<file path="src/rtl/cpu_ctrl_pkg.sv">
// Shared encodings for the Mini-SRC hardwired sequencer: opcodes, ALU functions,
// sequencer states, instruction classes and the bundle of Datapath strobes.
package cpu_ctrl_pkg;

    localparam int OPW    = 5;
    localparam int ALUOPW = 4;

    localparam logic [OPW-1:0] OP_LD   = 5'b00000;
    localparam logic [OPW-1:0] OP_ST   = 5'b00010;
    localparam logic [OPW-1:0] OP_ADD  = 5'b00011;
    localparam logic [OPW-1:0] OP_SUB  = 5'b00100;
    localparam logic [OPW-1:0] OP_AND  = 5'b00101;
    localparam logic [OPW-1:0] OP_OR   = 5'b00110;
    localparam logic [OPW-1:0] OP_ADDI = 5'b01100;
    localparam logic [OPW-1:0] OP_BR   = 5'b10010;
    localparam logic [OPW-1:0] OP_JR   = 5'b10011;
    localparam logic [OPW-1:0] OP_JAL  = 5'b10100;
    localparam logic [OPW-1:0] OP_IN   = 5'b10101;
    localparam logic [OPW-1:0] OP_OUT  = 5'b10110;
    localparam logic [OPW-1:0] OP_NOP  = 5'b11010;
    localparam logic [OPW-1:0] OP_HALT = 5'b11011;

    localparam logic [ALUOPW-1:0] ALU_PASS = 4'd0;
    localparam logic [ALUOPW-1:0] ALU_ADD  = 4'd1;
    localparam logic [ALUOPW-1:0] ALU_SUB  = 4'd2;
    localparam logic [ALUOPW-1:0] ALU_AND  = 4'd3;
    localparam logic [ALUOPW-1:0] ALU_OR   = 4'd4;

    typedef enum logic [3:0] {
        S_RST, S_T0, S_T1, S_T2, S_T3, S_T4, S_T5, S_T6, S_T7, S_HALT
    } state_e;

    typedef enum logic [3:0] {
        CL_NOP, CL_ALU, CL_ADDI, CL_LD, CL_ST, CL_BR, CL_JR, CL_JAL, CL_IN, CL_OUT, CL_HALT
    } class_e;

    typedef struct packed {
        logic run;
        logic pc_out, pc_in, inc_pc;
        logic mar_in, mdr_in, mdr_out, read, write;
        logic ir_in, y_in, zlow_in, zlow_out;
        logic gra, grb, grc, r_in, r_out, ba_out;
        logic c_out, con_in, jal_flag;
        logic in_port_out, out_port_in;
        logic [ALUOPW-1:0] alu_op;
    } ctl_t;

    // Final execute step of each class; the instruction boundary is the edge leaving it.
    function automatic state_e last_step(input class_e cls);
        case (cls)
            CL_ALU, CL_ADDI, CL_JAL: return S_T5;
            CL_LD, CL_ST:            return S_T7;
            CL_BR:                   return S_T6;
            default:                 return S_T3;
        endcase
    endfunction

endpackage

</file>
<file path="src/rtl/cu_decode.sv">
// Opcode decoder: maps IR[31:27] to an instruction class and the ALU function
// that class uses in its arithmetic step.
module cu_decode
    import cpu_ctrl_pkg::*;
(
    input  logic [OPW-1:0]    opcode_i,
    output class_e            cls_o,
    output logic [ALUOPW-1:0] alu_op_o
);

    always_comb begin
        cls_o    = CL_NOP;
        alu_op_o = ALU_PASS;
        case (opcode_i)
            OP_LD:   begin cls_o = CL_LD;   alu_op_o = ALU_ADD; end
            OP_ST:   begin cls_o = CL_ST;   alu_op_o = ALU_ADD; end
            OP_ADD:  begin cls_o = CL_ALU;  alu_op_o = ALU_ADD; end
            OP_SUB:  begin cls_o = CL_ALU;  alu_op_o = ALU_SUB; end
            OP_AND:  begin cls_o = CL_ALU;  alu_op_o = ALU_AND; end
            OP_OR:   begin cls_o = CL_ALU;  alu_op_o = ALU_OR;  end
            OP_ADDI: begin cls_o = CL_ADDI; alu_op_o = ALU_ADD; end
            OP_BR:   begin cls_o = CL_BR;   alu_op_o = ALU_ADD; end
            OP_JR:   cls_o = CL_JR;
            OP_JAL:  cls_o = CL_JAL;
            OP_IN:   cls_o = CL_IN;
            OP_OUT:  cls_o = CL_OUT;
            OP_HALT: cls_o = CL_HALT;
            default: cls_o = CL_NOP;
        endcase
    end

endmodule

</file>
<file path="src/rtl/control_unit.sv">
// Hardwired Moore sequencer for the Mini-SRC: fetch T0..T2, class-specific execute
// T3..T7, halting on HALT or on Stop at an instruction boundary.
//   state | meaning
//   RST   | after clear, all strobes low, Run=0
//   T0-T2 | fetch: PC->MAR, memory read, MDR->IR
//   T3-T7 | execute steps of the latched class
//   HALT  | stopped, all strobes low, left only by clear
module control_unit
    import cpu_ctrl_pkg::*;
(
    input  logic        clock,
    input  logic        clear,
    input  logic [31:0] IR,
    input  logic        CON,
    input  logic        Stop,
    output logic        Run,
    output logic        PCout,
    output logic        PCin,
    output logic        IncPC,
    output logic        MARin,
    output logic        MDRin,
    output logic        MDRout,
    output logic        Read,
    output logic        Write,
    output logic        IRin,
    output logic        Yin,
    output logic        Zlowin,
    output logic        Zlowout,
    output logic        Gra,
    output logic        Grb,
    output logic        Grc,
    output logic        Rin,
    output logic        Rout,
    output logic        BAout,
    output logic        Cout,
    output logic        CONin,
    output logic        JAL_flag,
    output logic        InPortout,
    output logic        OutPortin,
    output logic [3:0]  alu_op
);

    state_e            state_q, state_d;
    class_e            cls_q, cls_d, dec_cls;
    logic [ALUOPW-1:0] alu_q, alu_d, dec_alu;
    ctl_t              ctl_q, ctl_d, ctl_o;
    logic              unused_ir;

    assign unused_ir = ^IR[31-OPW:0];

    cu_decode u_decode (
        .opcode_i (IR[31:32-OPW]),
        .cls_o    (dec_cls),
        .alu_op_o (dec_alu)
    );

    always_comb begin
        state_d = state_q;
        cls_d   = cls_q;
        alu_d   = alu_q;
        case (state_q)
            S_RST:  state_d = S_T0;
            S_T0:   state_d = S_T1;
            S_T1:   state_d = S_T2;
            S_T2: begin
                cls_d   = dec_cls;
                alu_d   = dec_alu;
                state_d = (dec_cls == CL_HALT) ? S_HALT : S_T3;
            end
            S_HALT: state_d = S_HALT;
            default: begin
                if (state_q == last_step(cls_q))
                    state_d = Stop ? S_HALT : S_T0;
                else
                    state_d = state_e'(state_q + 4'd1);
            end
        endcase
    end

    // Strobes are decoded from the next state so they appear registered with it.
    always_comb begin
        ctl_d     = '0;
        ctl_d.run = (state_d != S_RST) && (state_d != S_HALT);
        case (state_d)
            S_T0: begin
                ctl_d.pc_out = 1'b1; ctl_d.mar_in = 1'b1; ctl_d.inc_pc = 1'b1; ctl_d.pc_in = 1'b1;
            end
            S_T1: begin ctl_d.read = 1'b1; ctl_d.mdr_in = 1'b1; end
            S_T2: begin ctl_d.mdr_out = 1'b1; ctl_d.ir_in = 1'b1; end
            S_T3: case (cls_d)
                CL_ALU, CL_ADDI: begin ctl_d.grb = 1'b1; ctl_d.r_out = 1'b1; ctl_d.y_in = 1'b1; end
                CL_LD, CL_ST:    begin ctl_d.grb = 1'b1; ctl_d.ba_out = 1'b1; ctl_d.y_in = 1'b1; end
                CL_BR:  begin ctl_d.gra = 1'b1; ctl_d.r_out = 1'b1; ctl_d.con_in = 1'b1; end
                CL_JR:  begin ctl_d.gra = 1'b1; ctl_d.r_out = 1'b1; ctl_d.pc_in = 1'b1; end
                CL_JAL: begin ctl_d.pc_out = 1'b1; ctl_d.zlow_in = 1'b1; end
                CL_IN:  begin ctl_d.in_port_out = 1'b1; ctl_d.gra = 1'b1; ctl_d.r_in = 1'b1; end
                CL_OUT: begin ctl_d.gra = 1'b1; ctl_d.r_out = 1'b1; ctl_d.out_port_in = 1'b1; end
                default: ;
            endcase
            S_T4: case (cls_d)
                CL_ALU: begin
                    ctl_d.grc = 1'b1; ctl_d.r_out = 1'b1; ctl_d.zlow_in = 1'b1; ctl_d.alu_op = alu_d;
                end
                CL_ADDI, CL_LD, CL_ST: begin
                    ctl_d.c_out = 1'b1; ctl_d.zlow_in = 1'b1; ctl_d.alu_op = alu_d;
                end
                CL_BR:  begin ctl_d.pc_out = 1'b1; ctl_d.y_in = 1'b1; end
                CL_JAL: begin ctl_d.zlow_out = 1'b1; ctl_d.jal_flag = 1'b1; end
                default: ;
            endcase
            S_T5: case (cls_d)
                CL_ALU, CL_ADDI: begin ctl_d.zlow_out = 1'b1; ctl_d.gra = 1'b1; ctl_d.r_in = 1'b1; end
                CL_LD, CL_ST:    begin ctl_d.zlow_out = 1'b1; ctl_d.mar_in = 1'b1; end
                CL_BR:  begin ctl_d.c_out = 1'b1; ctl_d.zlow_in = 1'b1; ctl_d.alu_op = alu_d; end
                CL_JAL: begin ctl_d.gra = 1'b1; ctl_d.r_out = 1'b1; ctl_d.pc_in = 1'b1; end
                default: ;
            endcase
            S_T6: case (cls_d)
                CL_LD: begin ctl_d.read = 1'b1; ctl_d.mdr_in = 1'b1; end
                CL_ST: begin ctl_d.gra = 1'b1; ctl_d.r_out = 1'b1; ctl_d.mdr_in = 1'b1; end
                CL_BR: begin ctl_d.zlow_out = 1'b1; ctl_d.pc_in = CON; end
                default: ;
            endcase
            S_T7: case (cls_d)
                CL_LD: begin ctl_d.mdr_out = 1'b1; ctl_d.gra = 1'b1; ctl_d.r_in = 1'b1; end
                CL_ST: ctl_d.write = 1'b1;
                default: ;
            endcase
            default: ;
        endcase
    end

    always_ff @(posedge clock) begin
        if (clear) begin
            state_q <= S_RST;
            cls_q   <= CL_NOP;
            alu_q   <= ALU_PASS;
            ctl_q   <= '0;
        end else begin
            state_q <= state_d;
            cls_q   <= cls_d;
            alu_q   <= alu_d;
            ctl_q   <= ctl_d;
        end
    end

    assign ctl_o     = clear ? '0 : ctl_q;
    assign Run       = ctl_o.run;
    assign PCout     = ctl_o.pc_out;
    assign PCin      = ctl_o.pc_in;
    assign IncPC     = ctl_o.inc_pc;
    assign MARin     = ctl_o.mar_in;
    assign MDRin     = ctl_o.mdr_in;
    assign MDRout    = ctl_o.mdr_out;
    assign Read      = ctl_o.read;
    assign Write     = ctl_o.write;
    assign IRin      = ctl_o.ir_in;
    assign Yin       = ctl_o.y_in;
    assign Zlowin    = ctl_o.zlow_in;
    assign Zlowout   = ctl_o.zlow_out;
    assign Gra       = ctl_o.gra;
    assign Grb       = ctl_o.grb;
    assign Grc       = ctl_o.grc;
    assign Rin       = ctl_o.r_in;
    assign Rout      = ctl_o.r_out;
    assign BAout     = ctl_o.ba_out;
    assign Cout      = ctl_o.c_out;
    assign CONin     = ctl_o.con_in;
    assign JAL_flag  = ctl_o.jal_flag;
    assign InPortout = ctl_o.in_port_out;
    assign OutPortin = ctl_o.out_port_in;
    assign alu_op    = ctl_o.alu_op;

endmodule

</file>
<file path="config.mk">
export PLATFORM = asap7
export DESIGN_NAME = control_unit
export DESIGN_NICKNAME = d
export VERILOG_FILES = /design/src/rtl/cpu_ctrl_pkg.sv /design/src/rtl/cu_decode.sv /design/src/rtl/control_unit.sv
export SDC_FILE = /design/constraint.sdc
export NUM_CORES = 1
export LEC_CHECK = 0
export BUFFER_PORTS_ARGS = -buffer_cell BUFx2_ASAP7_75t_R
export CORE_UTILIZATION = 55
export CORNER = TC
export CTS_BUF_LIST = BUFx4_ASAP7_75t_R
export DETAILED_ROUTE_END_ITERATION = 10
export GPL_TIMING_DRIVEN = 0
export PLACE_DENSITY = 0.9
export SYNTH_ARGS = -nofsm -noshare
export SYNTH_HDL_FRONTEND = slang
export SYNTH_SLANG_ARGS = --single-unit
export TNS_END_PERCENT = 20
</file>
<file path="constraint.sdc">
# times in ps, capacitances in fF
create_clock -name clock -period 442 [get_ports clock]
set_clock_uncertainty 5 [all_clocks]
set_input_delay 0 -clock clock [delete_from_list [all_inputs] [get_ports clock]]
set_output_delay 0 -clock clock [all_outputs]
set_load 3 [all_outputs]
</file>
==> flow_summary.json, run 1 <==
{
  "die_h_um": 10.30,
  "maxCapViolCount": 0,
  "grt_setup_unrepaired": "no",
  "finalInstanceArea_sq_um": 43.00,
  "timing.slew.headroom_pct": 72.74,
  "ir_worst_vdd_mv": 2.021,
  "drt-pass1-iter-count": 3,
  "via_count": 2838,
  "synthDistinctLibCells": 41,
  "clock_sinks": 40,
  "hp-class": "in2reg",
  "ant_nets": 0,
  "tightestPinTransition_ps": 87.22,
  "cp.required_ps": 481,
  "track_usage_pct": 7.978,
  "wirelength_um": 691,
  "htree_levels": 2,
  "diodes": 0,
  "syn_nets": 340,
  "portBuffers": 31,
  "routed_via_density": 6.956,
  "fin_tns_setup_ps": 0,
  "synth_area_sq_um": 37.92,
  "cts_setup_buffers": 0,
  "power.internal_uw": 172.9,
  "critPathLaunch": "state_q[2]$_SDFF_PP0_",
  "power_frac_seq_pct": 45.1,
  "hold_start": "IR[27]",
  "setup_ws_ps": 17.63,
  "rr_startpoint": "state_q[2]$_SDFF_PP0_",
  "outcome": "complete, no violations",
  "post-route-period-util_pct": 96.01,
  "hold_violations": 0,
  "numCtsBuffers": 5,
  "m4RoutedLength_um": 60,
  "power_density_nw_per_um2": 6052,
  "num_rows": 30,
  "m2Wirelength_um": 240,
  "core_area_sq_um": 66.92,
  "place_congestion": 0.5591,
  "grt_max_degree": 13,
  "cts-root-buf": "BUFx4",
  "crit_type": "reg2reg",
  "syn_avg_cell_area_sq_um": 0.1247,
  "area_growth_pct": 13.38,
  "drv_slew": 0,
  "initial_core_util_pct": 56.67,
  "critical_path.max_fanout": 10,
  "pwr-share-comb_pct": 33.0,
  "pin_count": 64,
  "arrival_ps": 464,
  "die_x_um": 10.30,
  "p_switching_uw": 87.24,
  "dieArea_sq_um": 106.2,
  "leakage_uw": 0.03882,
  "start_kind": "register",
  "fmax_ghz": 2.356,
  "drc_errors": 0,
  "drt_iter0_drc": 49,
  "finalSetupViolCount": 0,
  "postSynthCellCount": 304,
  "ys.warnings.count": 1,
  "power_frac_clock_pct": 22.0,
  "dp_slack_ps": 25.20,
  "nets": 383,
  "wl_m3_um": 365,
  "ys_ff_latch": 40,
  "path_clk_slew_ps": 24,
  "place_hpwl_um": 548.2,
  "grt_pass1_wl_um": 1124,
  "synthArstFlopShare_pct": 0,
  "layout-drive-gt1-share_pct": 37.36,
  "route.detailed.wl_per_inst_um": 1.694,
  "p_sw_share_pct": 33.53,
  "cts_tree": "done",
  "ys_seq_area_share_pct": 30.76,
  "clock_latency_ps": 56,
  "clockBufferDepth": 2,
  "placed_area_sq_um": 41.93,
  "fin_crit_ps": 424.4,
  "synthFlopType": "DFFHQNx1",
  "grt_pass1_vias": 2586,
  "grt.overflow.total": 0,
  "critPathCaptureType": "register"
}
synth_stat cells, drive strengths merged, types with 9 or more instances:
library cell / number / share of area, %
AND2: 23 / 5.3
AND3: 16 / 3.7
AND4: 10 / 2.7
AO21: 21 / 4.9
AOI21: 9 / 2.8
BUF: 16 / 4.8
DFFHQN: 40 / 31
INV: 16 / 2.0
NAND2: 19 / 4.7
NOR2: 54 / 13
OA21: 15 / 4.0
OR3: 16 / 3.7
OR4: 9 / 2.4
layer usage:
| metal | vias up | global-route usage [%] | part of all wire [%] |
|---|---|---|---|
| M7 | - | 0 | 0 |
| M6 | 0 | 0 | 0 |
| M5 | 0 | 2.998 | 3.6 |
| M4 | 28 | 1.759 | 8.7 |
| M3 | 173 | 17.38 | 53 |
| M2 | 1500 | 16.29 | 35 |
| M1 | 1137 | - | - |
power groups by stage:
stage	clock network (uW)	registers [uW]	logic, uW
6_report	57.2	117	85.8
5_1_grt	60.7	117	88.9
4_1_cts	57.6	117	85.1
3_5_place_dp	0	122	84.2
3_3_place_gp	0	122	83.2
2_1_floorplan	0	121	74.5
state kept, by name, indices dropped and copies added, names as in the netlist:
register and count:
state_q 4, ctl_q 28, cls_q 4, alu_q 4
placed cells by master (no fill, tap or decap), types with 2 or more instances in the layout:
master | netlist | final
NAND2x2 | 2 | 2
OA21x2 | 15 | 15
BUFx2 | 6 | 42
AOI22x1 | 2 | 2
OR4x1 | 9 | 9
OR5x1 | 2 | 2
INVx1 | 14 | 14
OR2x2 | 5 | 5
AND2x2 | 23 | 23
INVx2 | 1 | 3
BUFx6f | 9 | 9
OR3x1 | 15 | 15
XNOR2x2 | 5 | 5
AO221x2 | 2 | 2
AND3x1 | 16 | 16
AO32x1 | 2 | 2
AND4x1 | 10 | 10
INVx3 | 1 | 2
DFFHQNx1 | 40 | 40
NOR2x2 | 5 | 5
AOI21x1 | 9 | 9
NAND2x1 | 17 | 17
OAI21x1 | 4 | 4
AO21x1 | 20 | 20
NOR2x1 | 49 | 49
NAND3x1 | 2 | 2
OA31x2 | 2 | 2
BUFx4 | 0 | 5
OA211x2 | 4 | 4
metrics by stage:
stage | util (%) | total power, uW | instances | hold WS [ps]
floorplan | - | 196.0 | 304 | 8.646
global placement | 62.66 | 204.9 | 395 | 34.65
detailed placement | 62.66 | 206.0 | 395 | 34.76
CTS | 64.25 | 259.9 | 408 | 2.368
global route | 64.25 | 267.0 | 408 | 2.778
finish | 64.25 | 260.2 | 408 | 2.932
logic make-up after synthesis:
group / synth area share (%)
and+or+nand+nor: 39.87
AOI/OAI and AO/OA: 19.57
DFF: 30.76
buffers and inverters: 6.805
xor gates and xnor gates: 2.999
worst paths after layout:
path	to	slack, ps	depth (start not counted)
setup / recovery	ctl_q[0]$_SDFF_PP0_	18	10
hold / removal	ctl_q[2]$_SDFF_PP0_	3	5
setup reg to reg	ctl_q[0]$_SDFF_PP0_	18	10
hold reg to reg	ctl_q[1]$_SDFF_PP0_	63	2
critical path, cell delays in order (launching register included):
cell and delay (ps):
DFFHQNx1 75, AND2x2 42, NAND2x2 23, OR2x2 41, OA22x2 32, BUFx6f 20
OR3x1 32, AO21x2 34, OR3x1 34, AO221x2 53, NOR2x2 15
timing repair:
| item | CTS | global route |
|---|---|---|
| hold buffers | 5 | 0 |
| hold endpoints to repair | 19 | 0 |
| resized for setup | 0 | 0 |
area by class of cell:
cell class / count / area (sq um)
sequential: 40 / 11.66
tap: 60 / 1.750
multi-input combinational: 232 / 23.68
clock inverter: 3 / 0.1895
buffer: 16 / 1.837
fill: 369 / 23.93
clock buffer: 5 / 0.5103
inverter: 16 / 0.7436
timing repair buffer: 36 / 2.624
Note: power is estimated with default switching activity, not from simulation.
==> run 2, diff against run 1 <==
- BUFFER_PORTS_ARGS: -buffer_cell BUFx2_ASAP7_75t_R -> -buffer_cell BUFx4_ASAP7_75t_R
- CTS_BUF_LIST: BUFx4_ASAP7_75t_R -> BUFx2_ASAP7_75t_R BUFx4_ASAP7_75t_R BUFx8_ASAP7_75t_R
==> flow_summary.json, run 2 (synthesized netlist as in run 1, its figures left out) <==
{
  "drt_iter0_drc": 52,
  "grt_pass1_wl_um": 1126,
  "path_depth": 10,
  "regMostFlops": "ctl_q",
  "finalSetupViolCount": 0,
  "grt_setup_unrepaired": "no",
  "dieArea_sq_um": 106.2,
  "cts-root-buf": "BUFx2",
  "nets": 381,
  "place_inst": 395,
  "largest_register_ffs": 28,
  "leakage_uw": 0.04117,
  "initial_core_util_pct": 56.67,
  "ir_worst_vdd_mv": 1.584,
  "m4RoutedLength_um": 65,
  "path_clk_slew_ps": 37,
  "outcome": "complete, no violations",
  "via_count": 2761,
  "grt_max_degree": 13,
  "reg2reg_slack_ps": 17,
  "fin_crit_ps": 425.0,
  "cts_resized": 0,
  "maxCapViolCount": 0,
  "cts_setup_buffers": 0,
  "layout-drive-gt1-share_pct": 36.81,
  "crit_top_cell": "OR3x1",
  "die_x_um": 10.30,
  "regToRegEndpoint": "ctl_q[2]$_SDFF_PP0_",
  "total_power_uw": 251.3,
  "routed_via_density": 6.817,
  "cp.required_ps": 478,
  "drt-pass1-iter-count": 4,
  "critPathSlowestCell": "DFFHQNx1",
  "clock_latency_ps": 53,
  "die_h_um": 10.30,
  "m2Wirelength_um": 242,
  "rr_startpoint": "state_q[2]$_SDFF_PP0_",
  "place_congestion": 0.5542,
  "tightestPinTransition_ps": 88.13,
  "final_common_cell": "NOR2x1",
  "pin_count": 64,
  "diodes": 0,
  "hold_depth": 5,
  "crit_family": "simple AND/OR/NAND/NOR gates",
  "crit_type": "reg2reg",
  "hold_violations": 0,
  "highest_layer": "M5",
  "cts_tree": "done",
  "hold_end": "ctl_q[2]$_SDFF_PP0_",
  "grt.overflow.total": 0,
  "path_buf_inv": 1,
  "start_kind": "register",
  "htree_levels": 2,
  "track_usage_pct": 7.875,
  "fmax_ghz": 2.353,
  "route.detailed.wl_per_inst_um": 1.647,
  "power_density_nw_per_um2": 5769,
  "numCtsBuffers": 5,
  "timing.slew.headroom_pct": 72.46,
  "critical_path.max_fanout": 10,
  "cts_hold_buf": 3,
  "critPathCaptureType": "register",
  "clockBufferDepth": 2,
  "num_rows": 30,
  "drv_slew": 0,
  "hp-class": "in2reg",
  "place_hpwl_um": 530,
  "wl_m3_um": 337,
  "grt_pass1_vias": 2556,
  "worstRegToRegCells": 10,
  "ant_nets": 0,
  "hold_start": "IR[27]",
  "arrival_ps": 461,
  "clock_sinks": 40,
  "portBuffers": 31,
  "fin_tns_setup_ps": 0,
  "wirelength_um": 667,
  "drc_errors": 0,
  "core_area_sq_um": 66.92,
  "crit_chain": "AND2x2 -> NAND2x2 -> OR2x2 -> OA22x2 -> BUFx6f -> OR3x1 -> AO21x2 -> OR3x1 -> AO221x2 -> NOR2x2",
  "most-common-layout-cells": "49 x NOR2x1, 40 x DFFHQNx1, 31 x BUFx4, 23 x AND2x2, 20 x AO21x1",
  "post-route-period-util_pct": 96.16,
  "max_stage_delay_ps": 78,
  "area_growth_pct": 14.88,
  "instances_no_fill": 405
}
-- run 2: cell types whose count changed in the layout (fill, tap and decap cells not counted), sizes merged --
cell	previous run	this run
BUF	57	55
INV	19	18
-- run 2: worst max-delay path by stage --
stage | start | to | slack [ps]
after CTS | state_q[2]$_SDFF_PP0_ | ctl_q[2]$_SDFF_PP0_ | 20
after global placement | state_q[2]$_SDFF_PP0_ | ctl_q[2]$_SDFF_PP0_ | 27
after global routing | state_q[2]$_SDFF_PP0_ | ctl_q[2]$_SDFF_PP0_ | 8
final | state_q[2]$_SDFF_PP0_ | ctl_q[2]$_SDFF_PP0_ | 17
after detailed placement | state_q[2]$_SDFF_PP0_ | ctl_q[2]$_SDFF_PP0_ | 25
after floorplan | state_q[2]$_SDFF_PP0_ | ctl_q[0]$_SDFF_PP0_ | 52
-- run 2: layer usage --
layer | vias to the layer above | global-route usage, %
M7 | - | 0
M6 | 0 | 0
M5 | 0 | 2.609
M4 | 21 | 1.647
M3 | 187 | 16.49
M2 | 1421 | 17.26
M1 | 1132 | -
-- run 2: where the power goes --
part           total, uW  internal (uW)  switching [uW]  leakage (uW)
clock               48.0           13.5            34.4      0.000495
combinational       86.6           37.0            49.5        0.0318
sequential           117            114            2.73       0.00883
total                251            165            86.7        0.0412
-- run 2: metrics by stage --
stage | util [%] | setup WS [ps] | hold WS (ps) | cell area, sq um
2_1_floorplan | - | 51.70 | 8.646 | 37.92
5_1_grt | 65.10 | 7.722 | 0.3462 | 43.57
4_1_cts | 65.10 | 20.26 | 0.8337 | 43.57
3_5_place_dp | 64.01 | 24.93 | 36.38 | 42.84
6_report | 65.10 | 16.99 | 1.590 | 43.57
3_3_place_gp | 64.01 | 26.98 | 37.32 | 42.84
-- run 2: final cells by class --
| class | count | area [sq um] |
|---|---|---|
| clock buffer | 5 | 0.3645 |
| fill | 357 | 23.36 |
| multi-input combinational | 232 | 23.68 |
| sequential | 40 | 11.66 |
| inverter | 16 | 0.7436 |
| tap | 60 | 1.750 |
| timing repair buffer | 34 | 3.383 |
| clock inverter | 2 | 0.1458 |
| buffer | 16 | 1.837 |
-- run 2: tightest hold or removal path: cells and delay by family --
kind,cells,cell delay [ps]
AOI/OAI and AO/OA,2,38
and+or+nand+nor,2,24
buffers and inverters,1,15
